===== config.mk =====
export PLATFORM = ihp-sg13g2
export DESIGN_NAME = boid_frame_drawer
export DESIGN_NICKNAME = d
export VERILOG_FILES = /design/src/rtl/boid_draw_pkg.sv /design/src/rtl/boid_fix_to_pixel.sv /design/src/rtl/boid_frame_drawer.sv
export SDC_FILE = /design/constraint.sdc
export NUM_CORES = 1
export LEC_CHECK = 0
export BUFFER_PORTS_ARGS = -buffer_cell sg13g2_buf_2
export CAP_MARGIN = 20
export CORE_MARGIN = 22
export CORE_UTILIZATION = 48
export DETAILED_ROUTE_END_ITERATION = 6
export PLACE_DENSITY_LB_ADDON = 0.08
export SYNTH_ARGS = -nofsm -noshare
export SYNTH_HDL_FRONTEND = slang
export SYNTH_SLANG_ARGS = --single-unit

===== constraint.sdc =====
create_clock -name clk -period 1.7 [get_ports clk]
set_input_delay 0.17 -clock clk [delete_from_list [all_inputs] [get_ports clk]]
set_output_delay 0.17 -clock clk [all_outputs]
set_load 0.02 [all_outputs]

===== src/rtl/boid_draw_pkg.sv =====
// Shared types and widths for the boid frame drawer and the fixed-point to pixel helper.
package boid_draw_pkg;

    localparam int unsigned FRAC_BITS = 16;
    localparam int unsigned X_W       = 28;
    localparam int unsigned Y_W       = 27;
    localparam int unsigned PIX_X_W   = 10;
    localparam int unsigned PIX_Y_W   = 9;
    localparam int unsigned COLOR_W   = 8;

    typedef enum logic [2:0] {
        IDLE,
        ERASE,
        READ,
        DRAW,
        DONE
    } state_t;

    typedef struct packed {
        logic [PIX_X_W-1:0] x;
        logic [PIX_Y_W-1:0] y;
        logic [COLOR_W-1:0] color;
    } pix_t;

endpackage


===== src/rtl/boid_fix_to_pixel.sv =====
// Truncates signed fixed-point boid coordinates to integer pixels and flags on-screen ones.
module boid_fix_to_pixel
    import boid_draw_pkg::*;
#(
    parameter int unsigned frac_bits = FRAC_BITS,
    parameter int unsigned screen_w  = 640,
    parameter int unsigned screen_h  = 480
) (
    input  logic [X_W-1:0]           x,
    input  logic [Y_W-1:0]           y,
    output logic [X_W-frac_bits-1:0] xi,
    output logic [Y_W-frac_bits-1:0] yi,
    output logic                     visible
);

    localparam int unsigned XI_W = X_W - frac_bits;
    localparam int unsigned YI_W = Y_W - frac_bits;

    logic unused_frac;

    // Dropping the fraction bits is an arithmetic shift with truncation toward -inf.
    assign xi          = x[X_W-1:frac_bits];
    assign yi          = y[Y_W-1:frac_bits];
    assign unused_frac = ^{x[frac_bits-1:0], y[frac_bits-1:0]};

    assign visible = !xi[XI_W-1] && (xi < XI_W'(screen_w))
                  && !yi[YI_W-1] && (yi < YI_W'(screen_h));

endmodule


===== src/rtl/boid_frame_drawer.sv =====
// Per-frame boid renderer: erases last frame's pixels, then reads each boid and draws it.
module boid_frame_drawer
    import boid_draw_pkg::*;
#(
    parameter int unsigned num_boids = 2,
    parameter int unsigned screen_w  = 640,
    parameter int unsigned screen_h  = 480,
    parameter int unsigned frac_bits = FRAC_BITS,
    localparam int unsigned IDX_W    = (num_boids > 1) ? $clog2(num_boids) : 1
) (
    input  logic               clk,
    input  logic               reset,
    input  logic               start,
    output logic               busy,
    output logic               done,
    output logic [IDX_W-1:0]   which_boid,
    output logic               mem_rd_en,
    input  logic [X_W-1:0]     x_in,
    input  logic [Y_W-1:0]     y_in,
    input  logic [COLOR_W-1:0] bg_color,
    input  logic [COLOR_W-1:0] fg_color,
    output logic               pix_valid,
    input  logic               pix_ready,
    output logic [PIX_X_W-1:0] pix_x,
    output logic [PIX_Y_W-1:0] pix_y,
    output logic [COLOR_W-1:0] pix_color
);

    localparam int unsigned XI_W = X_W - frac_bits;
    localparam int unsigned YI_W = Y_W - frac_bits;
    localparam logic [IDX_W-1:0] LAST_IDX = IDX_W'(num_boids - 1);

    state_t               state, state_nxt;
    logic [IDX_W-1:0]     idx, idx_nxt, idx_inc, which_boid_nxt;
    logic [COLOR_W-1:0]   bg, bg_nxt, fg, fg_nxt;
    logic                 busy_nxt, done_nxt, mem_rd_en_nxt, pix_valid_nxt;
    pix_t                 pix, pix_nxt;
    logic [PIX_X_W-1:0]   prev_x     [num_boids];
    logic [PIX_X_W-1:0]   prev_x_nxt [num_boids];
    logic [PIX_Y_W-1:0]   prev_y     [num_boids];
    logic [PIX_Y_W-1:0]   prev_y_nxt [num_boids];
    logic [num_boids-1:0] prev_valid, prev_valid_nxt;
    logic [XI_W-1:0]      xi;
    logic [YI_W-1:0]      yi;
    logic                 visible;
    logic                 xfer;
    logic                 unused_hi;

    boid_fix_to_pixel #(
        .frac_bits (frac_bits),
        .screen_w  (screen_w),
        .screen_h  (screen_h)
    ) u_fix_to_pixel (
        .x       (x_in),
        .y       (y_in),
        .xi      (xi),
        .yi      (yi),
        .visible (visible)
    );

    assign xfer      = pix_valid && pix_ready;
    assign idx_inc   = idx + IDX_W'(1);
    assign unused_hi = ^{xi[XI_W-1:PIX_X_W], yi[YI_W-1:PIX_Y_W]};
    assign pix_x     = pix.x;
    assign pix_y     = pix.y;
    assign pix_color = pix.color;

    // State, output and shadow registers.
    always_ff @(posedge clk) begin
        if (reset) begin
            state      <= IDLE;
            idx        <= '0;
            bg         <= '0;
            fg         <= '0;
            busy       <= 1'b0;
            done       <= 1'b0;
            which_boid <= '0;
            mem_rd_en  <= 1'b0;
            pix_valid  <= 1'b0;
            pix        <= '0;
            prev_valid <= '0;
            for (int i = 0; i < int'(num_boids); i++) begin
                prev_x[i] <= '0;
                prev_y[i] <= '0;
            end
        end else begin
            state      <= state_nxt;
            idx        <= idx_nxt;
            bg         <= bg_nxt;
            fg         <= fg_nxt;
            busy       <= busy_nxt;
            done       <= done_nxt;
            which_boid <= which_boid_nxt;
            mem_rd_en  <= mem_rd_en_nxt;
            pix_valid  <= pix_valid_nxt;
            pix        <= pix_nxt;
            prev_valid <= prev_valid_nxt;
            prev_x     <= prev_x_nxt;
            prev_y     <= prev_y_nxt;
        end
    end

    // Next-state logic; outputs are prepared one cycle ahead so they leave the block registered.
    always_comb begin
        state_nxt      = state;
        idx_nxt        = idx;
        bg_nxt         = bg;
        fg_nxt         = fg;
        busy_nxt       = busy;
        done_nxt       = 1'b0;
        which_boid_nxt = '0;
        mem_rd_en_nxt  = 1'b0;
        pix_valid_nxt  = pix_valid;
        pix_nxt        = pix;
        prev_valid_nxt = prev_valid;
        prev_x_nxt     = prev_x;
        prev_y_nxt     = prev_y;

        case (state)
            IDLE: begin
                if (start) begin
                    state_nxt     = ERASE;
                    busy_nxt      = 1'b1;
                    idx_nxt       = '0;
                    bg_nxt        = bg_color;
                    fg_nxt        = fg_color;
                    pix_valid_nxt = prev_valid[0];
                    pix_nxt.x     = prev_x[0];
                    pix_nxt.y     = prev_y[0];
                    pix_nxt.color = bg_color;
                end
            end
            ERASE: begin
                if (!pix_valid || xfer) begin
                    prev_valid_nxt[idx] = 1'b0;
                    if (idx == LAST_IDX) begin
                        state_nxt      = READ;
                        idx_nxt        = '0;
                        pix_valid_nxt  = 1'b0;
                        which_boid_nxt = '0;
                        mem_rd_en_nxt  = 1'b1;
                    end else begin
                        idx_nxt       = idx_inc;
                        pix_valid_nxt = prev_valid[idx_inc];
                        pix_nxt.x     = prev_x[idx_inc];
                        pix_nxt.y     = prev_y[idx_inc];
                        pix_nxt.color = bg;
                    end
                end
            end
            READ: begin
                // Memory data is valid this cycle; capture the converted pixel directly.
                state_nxt     = DRAW;
                pix_valid_nxt = visible;
                pix_nxt.x     = xi[PIX_X_W-1:0];
                pix_nxt.y     = yi[PIX_Y_W-1:0];
                pix_nxt.color = fg;
            end
            DRAW: begin
                if (!pix_valid || xfer) begin
                    prev_valid_nxt[idx] = pix_valid;
                    if (pix_valid) begin
                        prev_x_nxt[idx] = pix.x;
                        prev_y_nxt[idx] = pix.y;
                    end
                    pix_valid_nxt = 1'b0;
                    if (idx == LAST_IDX) begin
                        state_nxt = DONE;
                        done_nxt  = 1'b1;
                    end else begin
                        state_nxt      = READ;
                        idx_nxt        = idx_inc;
                        which_boid_nxt = idx_inc;
                        mem_rd_en_nxt  = 1'b1;
                    end
                end
            end
            DONE: begin
                state_nxt = IDLE;
                busy_nxt  = 1'b0;
                idx_nxt   = '0;
            end
            default: state_nxt = IDLE;
        endcase
    end

endmodule

======== Yosys cells after proc, flatten, opt, wreduce, memory -nomap -nowiden ========
Index checks and enable logic that the tools add are counted.
storage, ports and cells
  register bits after elaboration ......... 92
  logic and storage cells ................. 115
  bits of input ports ..................... 75
  output and inout port bits .............. 32
cells by class
  equality and inequality tests ........... 9
  order comparisons ....................... 8
  $add $sub $neg .......................... 1
  reductions and logical operators ........ 26
  bitwise operators ....................... 6
  muxes and demuxes ....................... 48
operators by type and width
  cell                                                           number
  two-way mux 27 bit                                             3
  case mux 27 bit (3 select lines)                               1
  two-way mux 10 bit                                             4
  two-way mux 9 bit                                              4
  bitwise mux 20 bit                                             1
  bitwise mux 18 bit                                             1
  two-way mux 1 bit                                              17
  AND reduction 4 bit                                            4
  two-way mux 3 bit                                              5
  less-than comparator 12 x 10 -> 1 bit (second input constant)  1
  case mux 3 bit (4 select lines)                                1
  less-than comparator 11 x 9 -> 1 bit (second input constant)   1
  demux 10 bit (select 1 bit)                                    1
  != test 2 bit (second input constant)                          5
  demux 9 bit (select 1 bit)                                     1
  case mux 1 bit (4 select lines)                                2
  nonzero test 4 bit                                             2
  equality test 3 x 2 -> 1 bit (second input constant)           2
  logical AND 1 bit                                              6
  AND reduction 3 bit                                            2
  >= comparator 2 bit (second input constant)                    2
  less-than comparator 1 x 2 -> 1 bit (second input constant)    2
  two-way mux 2 bit                                              2
  NOT 1 -> 2 bit                                                 2
  other kinds (20)                                               26

======== Logic depth before layout (Yosys ltp) ========
Gate-level depths: netlist (run 1).
  depth in word-level cells ............... 8
  mapped depth ............................ 8
  gate-level depth less buffers ........... 5

======== Hierarchy ========
From an unflattened synthesis (run 1), not the netlist that was laid out.
unflattened totals
  cells, all modules ...................... 557
  area, all modules ....................... 8890.1 um^2
modules (own cells, without submodules)
  module             sequential area each (um^2)  area each (um^2)  cells each  instances
  boid_frame_drawer  4507.0                       8668.7            530         1
  boid_fix_to_pixel  0.0                          221.4             27          1

======== Least setup slack after synthesis (run 1) ========
No wires, ideal clock.
  kind .................................... register to register
  start ................................... reg state[1]
  end ..................................... reg prev_x[12] in the netlist's numbering
  path slack .............................. 0.521 ns
  path buffers ............................ 2
  arrival time ............................ 1.051 ns
  setup time .............................. 0.127 ns
  clock period less this slack ............ 1.179 ns
  stages on the path, launching flop included .. 8
  data required time ...................... 1.573 ns
  path through ............................ dfrbpq_1 buf_8 nor2b_2 nand4_1 nor2_2 buf_8 nand2_2 a21oi_2
on the way
  cells in the longest elaborated chain, start to end .. 2
RTL lines
  element                        line                      RTL
  start, declared                boid_frame_drawer.sv:33   state_t state, state_nxt;
  start signal, assigned         boid_frame_drawer.sv:87   state <= state_nxt;
  equality test 3 x 2 -> 1 bit   boid_frame_drawer.sv:119  case (state)
  AND reduction 3 bit (no line)  -
  end signal, assigned           boid_frame_drawer.sv:98   prev_x <= prev_x_nxt;
  end, declared                  boid_frame_drawer.sv:38   logic [PIX_X_W-1:0] prev_x [num_boids];
Every way passes these cells.
A chain may end at the register's enable or synchronous reset.

======== Worst setup path after layout (run 1) ========
  start ................................... reg state[1]
  end ..................................... reg prev_y[5] in the netlist's numbering
on the way
  cells in the longest elaborated chain, start to end .. 2
RTL lines
  element                        line                      RTL
  equality test 3 x 2 -> 1 bit   boid_frame_drawer.sv:119
  AND reduction 3 bit (no line)  -
  end signal, assigned           boid_frame_drawer.sv:99   prev_y <= prev_y_nxt;
  end, declared                  boid_frame_drawer.sv:40   logic [PIX_Y_W-1:0] prev_y [num_boids];
Every way passes these cells.

==> results.json, run 1 <==
{
  "cts_sinks": 92,
  "synth-main-ff-cell": "dfrbpq_1",
  "htree_levels": 4,
  "synth.most_common_cell": "nand2_1",
  "synth_seq_cells": 92,
  "synth_cell_types": 28,
  "clock-root-buffer": "buf_4",
  "syn-cell-area_mm2": 0.008139,
  "clockBufferDepth": 2,
  "wl_metal3_um": 6997,
  "slew_violations": 0,
  "cts_resized": 0,
  "synth_area_leaders": "dfrbpq_1 (55%), nand2_1 (8.3%), a21oi_1 (7.6%)",
  "dieArea_mm2": 0.03035,
  "grt_max_degree": 17,
  "die_width_um": 174.2,
  "clock_latency_ps": 340,
  "portBuffers": 74,
  "critPathLaunchType": "register",
  "timing.fmax_mhz": 663.9,
  "finalHoldViolations": 0,
  "finClkSkew_ps": 3.661,
  "cts-buffers-inserted": 17,
  "vias_per_cell": 5.683,
  "final_util": 0.6000,
  "multiInputGateArea_mm2": 0.003068,
  "dpl_cell_area_mm2": 0.009535,
  "placementRows": 34,
  "dpl_worst_slack_ps": 199.9,
  "synth_common_cells": "nand2_1 (93), dfrbpq_1 (92), a21oi_1 (68)",
  "hpwl_um": 12820,
  "crit_arrival_ps": 1710,
  "p_leak_nw": 456.9,
  "yosysWarnings": 1,
  "critical-path-top-delay-family": "simple AND/OR/NAND/NOR gates",
  "core_area_mm2": 0.01672,
  "crit_fanout": 8,
  "nWellTaps": 0,
  "cts_tree": "done",
  "vias": 3904,
  "netlist_instances": 484,
  "finalSetupViolCount": 0,
  "synth_top_area_frac": 0.5538,
  "clk_pin_slew_ps": 30,
  "drc": 0,
  "start_util": 0.4869,
  "areaGrowthSynthToFinish_pct": 23.23,
  "fp.dieH_um": 174.2,
  "cp-end-kind": "register",
  "synth_top_area_cell": "dfrbpq_1",
  "status": "finished, violations left",
  "crit_slowest_cell": "dfrbpq_1",
  "fin_ws_ps": 193.8,
  "violations": "max-fanout violations",
  "wire_per_inst_um": 24.36,
  "cp.required_ps": 1910,
  "globalplace.congestion": 0.5244,
  "critPathKind": "reg -> reg",
  "fin_cells": 687,
  "place_inst": 661,
  "syn_avg_cell_area_um2": 16.82,
  "grt-ovfl-total": 0,
  "first_pass_iters": 4,
  "fin_crit_sh": 0.8860,
  "holdWs_ps": 16.59,
  "stdcell_area_mm2": 0.01003,
  "cpPeakStageDelay_ps": 270,
  "drv_fanout": 1,
  "first_global_vias": 4065,
  "grt_pass1_wl_um": 26470,
  "fin_nets": 760,
  "io_pins": 107,
  "layout-drive-gt1-share": 0.2111,
  "min_period_ps": 1506,
  "tightest_slew_ps": 350.6,
  "worstPathCellList": "nor2b_2 -> nand4_1 -> nor2_2 -> buf_1 -> nand2_1 -> a21oi_1",
  "max_cap_violations": 0,
  "antenna_found_initial": 0,
  "diodes": 0,
  "drtIter0Drc": 257,
  "drt-metal2-wl_um": 8959,
  "dr_wl_metal4_um": 781,
  "peakVddDrop_mv": 5.340,
  "seqCellArea_mm2": 0.004507,
  "routed_wl_um": 16740,
  "synth_seq_area_share": 0.5538,
  "critical_path_buf_inv_count": 1,
  "relSlewSlack": 0.8602,
  "power.density_mw_per_mm2": 489.7,
  "rsz0062_at_grt": "no",
  "fin_tns_setup_ps": 0,
  "total_power_mw": 4.912,
  "postRouteAntennaNets": 0,
  "grt.total_usage": 0.07609,
  "fill_cells": 936,
  "min_path_type": "in -> reg"
}
## per-layer routing
| metal | global-route usage | up-vias | part of all wire |
|---|---|---|---|
| Metal1 | - | 2063 | - |
| Metal2 | 0.1980 | 1717 | 0.54 |
| Metal3 | 0.1135 | 124 | 0.42 |
| Metal4 | 0.003430 | 0 | 0.047 |
| Metal5 | 0 | - | 0 |
## power by group
group,internal [mW],switching (mW),total [mW]
logic,0.191,0.327,0.518
registers,3.07,0.0635,3.14
clock network,0.717,0.539,1.26
total,3.98,0.929,4.91
## area by class of cell
class | count | area share
Sequential cell | 92 | 0.4493
Multi-Input combinational cell | 314 | 0.3059
Timing Repair Buffer | 132 | 0.1174
Tie cell | 92 | 0.06657
Clock buffer | 17 | 0.03907
Inverter | 36 | 0.01954
Clock inverter | 4 | 0.002171
## placed cells by master, fill, tap and decap left out, types with 2 or more instances in the layout
| master | count |
|---|---|
| nor2_2 | 2 |
| buf_4 | 2 |
| a22oi_1 | 35 |
| nor2_1 | 8 |
| nand3_1 | 3 |
| buf_8 | 17 |
| or2_1 | 5 |
| inv_1 | 40 |
| dfrbpq_1 | 92 |
| nor2b_1 | 3 |
| buf_1 | 42 |
| o21ai_1 | 6 |
| tiehi | 92 |
| a221oi_1 | 28 |
| nand2_2 | 20 |
| a21o_1 | 2 |
| nand4_1 | 3 |
| nor3_1 | 6 |
| dlygate4sd3_1 | 5 |
| and3_1 | 2 |
| nand2b_1 | 2 |
| and2_1 | 3 |
| a21oi_2 | 20 |
| nor4_1 | 2 |
| a21oi_1 | 68 |
| buf_2 | 83 |
| nand2_1 | 93 |
## worst reg2reg max path, stage delays in order (launching register included)
cell	delay, ps
dfrbpq_1	270
nor2b_2	190
nand4_1	260
nor2_2	250
buf_1	240
nand2_1	90
a21oi_1	80
## sequential cells by signal (all words and copies together), names as in the netlist
| signal | count |
|---|---|
| bg | 8 |
| busy | 1 |
| done | 1 |
| fg | 8 |
| idx | 1 |
| mem_rd_en | 1 |
| pix_color | 8 |
| pix_valid | 1 |
| pix_x | 10 |
| pix_y | 9 |
| prev_valid | 2 |
| prev_x | 20 |
| prev_y | 18 |
| state | 3 |
| which_boid | 1 |
## worst paths after layout
check	startpoint	endpoint	slack [ps]	cells past startpoint
worst max-delay path	state[1]	prev_y[5]	190	6
worst min-delay path	fg_color[5]	fg[5]	20	3
worst max register to register	state[1]	prev_y[5]	190	6
worst min register to register	pix_color[4]	pix_color[4]	300	2
## timing repair
item | 4_1_cts | 5_1_grt
setup buffers | 0 | 0
endpoints found under the hold margin | 5 | 0
hold buffers | 5 | 0
## cells by family (layout without fill, tap and decap cells)
| group | after synthesis | in the layout | synth area share |
|---|---|---|---|
| flip-flops | 92 | 92 | 0.5538 |
| AO/OA/AOI/OAI | 159 | 159 | 0.2179 |
| XOR/XNOR | 2 | 2 | 0.003567 |
| AND/OR/NAND/NOR | 153 | 153 | 0.1554 |
| other | 1 | 92 | 0.0008918 |
| buffers and inverters | 77 | 189 | 0.06845 |
(Power assumes the default switching activity.)
==> inputs of run 2 (changes only) <==
--- a/config.mk
+++ b/config.mk
@@ -7,6 +7,7 @@
 export LEC_CHECK = 0
 export BUFFER_PORTS_ARGS = -buffer_cell sg13g2_buf_2
 export CAP_MARGIN = 20
+export CORE_ASPECT_RATIO = 0.8
 export CORE_MARGIN = 22
 export CORE_UTILIZATION = 48
 export DETAILED_ROUTE_END_ITERATION = 6
==> run 2 against run 1 <==
Flip-flop and latch count is the same. First-iteration DRC count down 28%. The run still ends with max-fanout violations unresolved. Fmax is 2.4% higher. Largest cell class unchanged. Non-clock buffer count is 1 higher. Worst hold slack better by 23 ps. Critical endpoint is now prev_y[15]. Critical path type unchanged. Largest power group unchanged. Clock skew up 6.9 ps. Via count is 3.0% lower. Routed wire length shrank 0.30%.
==> results.json, run 2 (synthesis gave the netlist of run 1 again) <==
{
  "grt_max_degree": 17,
  "first_pass_iters": 4,
  "total_power_mw": 5.741,
  "clock-root-buffer": "buf_8",
  "slew_violations": 0,
  "fin_nets": 761,
  "grt-ovfl-total": 0,
  "largest_register_ffs": 20,
  "layout-drive-gt1-share": 0.2093,
  "routed_wl_um": 16690,
  "drv_fanout": 1,
  "globalplace.congestion": 0.5039,
  "dpl_cell_area_mm2": 0.009585,
  "crit_slowest_cell": "dfrbpq_1",
  "timing.fmax_mhz": 680.2,
  "cp.required_ps": 1860,
  "nWellTaps": 0,
  "max_cap_violations": 0,
  "first_global_vias": 4122,
  "min_path_type": "in -> reg",
  "fin_tns_setup_ps": 0,
  "portBuffers": 74,
  "power.density_mw_per_mm2": 554.4,
  "rr_worst_depth": 6,
  "largest_register": "prev_x",
  "fill_cells": 891,
  "cts_sinks": 92,
  "tightest_slew_ps": 242.0,
  "vias_per_cell": 5.503,
  "cpPeakStageDelay_ps": 260,
  "antenna_found_initial": 0,
  "die_width_um": 189.6,
  "fin_ws_ps": 229.9,
  "critical-path-top-delay-family": "simple AND/OR/NAND/NOR gates",
  "final_common_cell": "nand2_1",
  "worstSetupPathDepth": 6,
  "placementRows": 30,
  "diodes": 0,
  "critPathKind": "reg -> reg",
  "drtIter0Drc": 186,
  "critPathLaunchType": "register",
  "finalHoldViolations": 0,
  "metal2_usage": 0.1914,
  "drc": 0,
  "min_period_ps": 1470,
  "relSlewSlack": 0.9035,
  "clock_latency_ps": 300,
  "r2r_slack_ps": 230,
  "areaGrowthSynthToFinish_pct": 27.24,
  "dieArea_mm2": 0.03042,
  "finalSetupViolCount": 0,
  "htree_levels": 4,
  "wire_per_inst_um": 24.26,
  "p_leak_nw": 432.8,
  "rsz0062_at_grt": "no",
  "postCtsSetupBuffers": 0,
  "min_path_cells": 3,
  "core_area_mm2": 0.01649,
  "finClkSkew_ps": 10.56,
  "dpl_worst_slack_ps": 265.7,
  "grt-busiest-layer": "Metal2",
  "status": "finished, violations left",
  "cp-end-kind": "register",
  "worstPathCellList": "nor2b_2 -> nand4_1 -> nor2_2 -> buf_2 -> nand2_1 -> a21oi_1",
  "use_metal3": 0.1208,
  "io_pins": 107,
  "critical_path_buf_inv_count": 1,
  "grt.total_usage": 0.07614,
  "fin_crit_sh": 0.8648,
  "cts_tree": "done",
  "grt_pass1_wl_um": 26720,
  "cts_hold_buf": 0,
  "peakVddDrop_mv": 9.317,
  "cts_resized": 0,
  "fp.dieH_um": 160.5,
  "stdcell_area_mm2": 0.01036,
  "cts-buffers-inserted": 17,
  "hpwl_um": 12830,
  "postRouteAntennaNets": 0,
  "clk_pin_slew_ps": 30,
  "crit_fanout": 8,
  "crit_arrival_ps": 1630,
  "vias": 3786,
  "start_util": 0.4935,
  "final_cell_mix": "nand2_1 (93), dfrbpq_1 (92), tiehi (92), buf_2 (82), a21oi_1 (68)",
  "violations": "max-fanout violations",
  "clockBufferDepth": 2,
  "grt_use_metal4": 0.0004423
}
-- run 2: final cells by class --
class                           count  area [um2]  share of cell area
Tie cell                           92       667.7             0.06447
Clock buffer                       17       749.3             0.07235
Clock inverter                      4       21.77            0.002102
Multi-Input combinational cell    314        3068              0.2963
Inverter                           36       196.0             0.01892
Timing Repair Buffer              133        1147              0.1107
Sequential cell                    92        4507              0.4352
-- run 2: worst min-delay path, delay by kind of cell --
kind | cells | cell delay [ps]
AO/OA/AOI/OAI | 1 | 50
AND/OR/NAND/NOR | 1 | 30
buffers and inverters | 1 | 60
-- run 2: layer usage --
metal,wire (um),vias to the layer above
Metal5,0,-
Metal4,276,0
Metal3,7402,62
Metal2,9009,1659
Metal1,-,2065
-- run 2: per-stage QoR --
| step | hold WS, ps | cells | utilization |
|---|---|---|---|
| 2_1_floorplan | 275.8 | 575 | - |
| 3_3_place_gp | 282.8 | 667 | 0.5812 |
| 3_5_place_dp | 290.7 | 667 | 0.5812 |
| 4_1_cts | 30.66 | 688 | 0.6279 |
| 5_1_grt | 34.02 | 688 | 0.6279 |
| 6_report | 39.81 | 688 | 0.6279 |
-- run 2: path summary, 6_finish.rpt --
check	from	to
max	state[1]	prev_y[15]
min	fg_color[1]	fg[1]
max reg2reg	state[1]	prev_y[15]
min reg2reg	bg[0]	bg[0]
-- run 2: report_power, final --
part           total [mW]  switching [mW]  internal, mW
registers            3.14          0.0650          3.08
logic               0.522           0.329         0.193
clock network        2.07           0.661          1.41
==> inputs of run 3 (changes only) <==
==> constraint.sdc (replaced) <==
create_clock -name clk -period 1.8 [get_ports clk]
set_input_delay 0.18 -clock clk [delete_from_list [all_inputs] [get_ports clk]]
set_output_delay 0.18 -clock clk [all_outputs]
set_load 0.02 [all_outputs]
==> run 3 against run 2 <==
The run still ends with max-fanout violations unresolved. Critical path depth is 1 lower. Combinational power down 5.7%. Via count rose by 1.2%. Worst hold slack improved by 19 ps. Count of clock-buffer cells in the layout unchanged. Sequential share of layout area rose by 0.17 points. Register-to-register slack hardly changed. Largest cell class unchanged.
==> results.json, run 3 (synthesis gave the netlist of run 1 again) <==
{
  "clk_pin_slew_ps": 30,
  "diodes": 0,
  "cts_resized": 0,
  "postCtsSetupBuffers": 0,
  "drc": 0,
  "nWellTaps": 0,
  "cp.required_ps": 1940,
  "globalplace.congestion": 0.5050,
  "final_util": 0.6255,
  "cts_tree": "done",
  "dpl_worst_slack_ps": 269.0,
  "p_leak_nw": 437.7,
  "fin_tns_setup_ps": 0,
  "r2r_slack_ps": 230,
  "drt-metal2-wl_um": 9056,
  "fp.dieH_um": 160.5,
  "cts_hold_buf": 0,
  "crit_arrival_ps": 1710,
  "grt-ovfl-total": 0,
  "grt_max_degree": 17,
  "final_cell_mix": "nand2_1 (93), dfrbpq_1 (92), tiehi (92), buf_2 (81), a21oi_1 (68)",
  "finalSetupViolCount": 0,
  "power.density_mw_per_mm2": 525.0,
  "clock-root-buffer": "buf_8",
  "wl_metal3_um": 7516,
  "cts_sinks": 92,
  "largest_register": "prev_x",
  "fin_cells": 685,
  "finalHoldViolations": 0,
  "hpwl_um": 12740,
  "htree_levels": 4,
  "worstPathCellList": "nor2_1 -> and2_1 -> buf_1 -> a22oi_1 -> a221oi_1",
  "violations": "max-fanout violations",
  "layout-drive-gt1-share": 0.2073,
  "critPathKind": "reg -> reg",
  "drv_fanout": 1,
  "stdcell_area_mm2": 0.01032,
  "holdWs_ps": 58.83,
  "wire_per_inst_um": 24.43,
  "largest_register_ffs": 20,
  "max_cap_violations": 0,
  "place_inst": 664,
  "peakVddDrop_mv": 18.73,
  "core_area_mm2": 0.01649,
  "grt.total_usage": 0.07543,
  "first_global_vias": 4044,
  "start_util": 0.4935,
  "clockBufferDepth": 2,
  "final_common_cell": "nand2_1",
  "critPathLaunchType": "register",
  "first_pass_iters": 4,
  "dr_wl_metal4_um": 152,
  "clock_latency_ps": 300,
  "vias_per_cell": 5.596,
  "min_path_type": "in -> reg",
  "tightest_slew_ps": 339.3,
  "fin_nets": 758,
  "min_period_ps": 1570,
  "cp-end-kind": "register",
  "io_pins": 107,
  "fin_crit_sh": 0.8720,
  "vias": 3833,
  "cts-buffers-inserted": 17,
  "dieArea_mm2": 0.03042,
  "timing.fmax_mhz": 637.1,
  "total_power_mw": 5.416,
  "areaGrowthSynthToFinish_pct": 26.75,
  "die_width_um": 189.6,
  "portBuffers": 74,
  "finClkSkew_ps": 7.014,
  "placementRows": 30,
  "dpl_cell_area_mm2": 0.009546,
  "rsz0062_at_grt": "no",
  "cpPeakStageDelay_ps": 320,
  "crit_slowest_cell": "nor2_1",
  "status": "finished, violations left",
  "antenna_found_initial": 0,
  "drtIter0Drc": 189,
  "postRouteAntennaNets": 0,
  "routed_wl_um": 16730,
  "grt_pass1_wl_um": 26320,
  "slew_violations": 0,
  "relSlewSlack": 0.8647,
  "fin_ws_ps": 230.5,
  "crit_fanout": 8
}
[run 3: changes by cell type in the layout (fill, tap and decap cells not counted)]
cell and change:
buf_8 -1, buf_2 -1, buf_1 -1
[run 3: final cells by class]
type | instances | area, um2
clock buffer | 17 | 749.3
tie | 92 | 667.7
timing repair buffer | 130 | 1107
inverter | 36 | 196.0
multi-input combinational | 314 | 3068
clock inverter | 4 | 21.77
fill | 877 | 6176
sequential | 92 | 4507
[run 3: worst paths after layout]
check | start | cells after the start | to
max | state[2] | 5 | pix_y[6]
min | fg_color[7] | 3 | fg[7]
max reg2reg | state[2] | 5 | pix_y[6]
min reg2reg | prev_y[15] | 2 | prev_y[15]
[run 3: routing by layer]
metal   share of wire  GRT usage  up-vias
Metal5        0.00042          0        -
Metal3           0.45     0.1229       56
Metal1              -          -     2063
Metal2           0.54     0.1853     1710
Metal4         0.0091  0.0004423        4
[run 3: report_power, final]
part / total, mW / switching (mW) / internal (mW)
logic: 0.492 / 0.315 / 0.177
clock network: 1.96 / 0.619 / 1.34
registers: 2.97 / 0.0602 / 2.91
total: 5.42 / 0.995 / 4.42
[run 3: critical path, delay by kind of cell, from the launching register on]
kind | cells | cell delay, ps
AND/OR/NAND/NOR | 2 | 630
buffers and inverters | 1 | 270
AO/OA/AOI/OAI | 2 | 270
flip-flops | 1 | 260
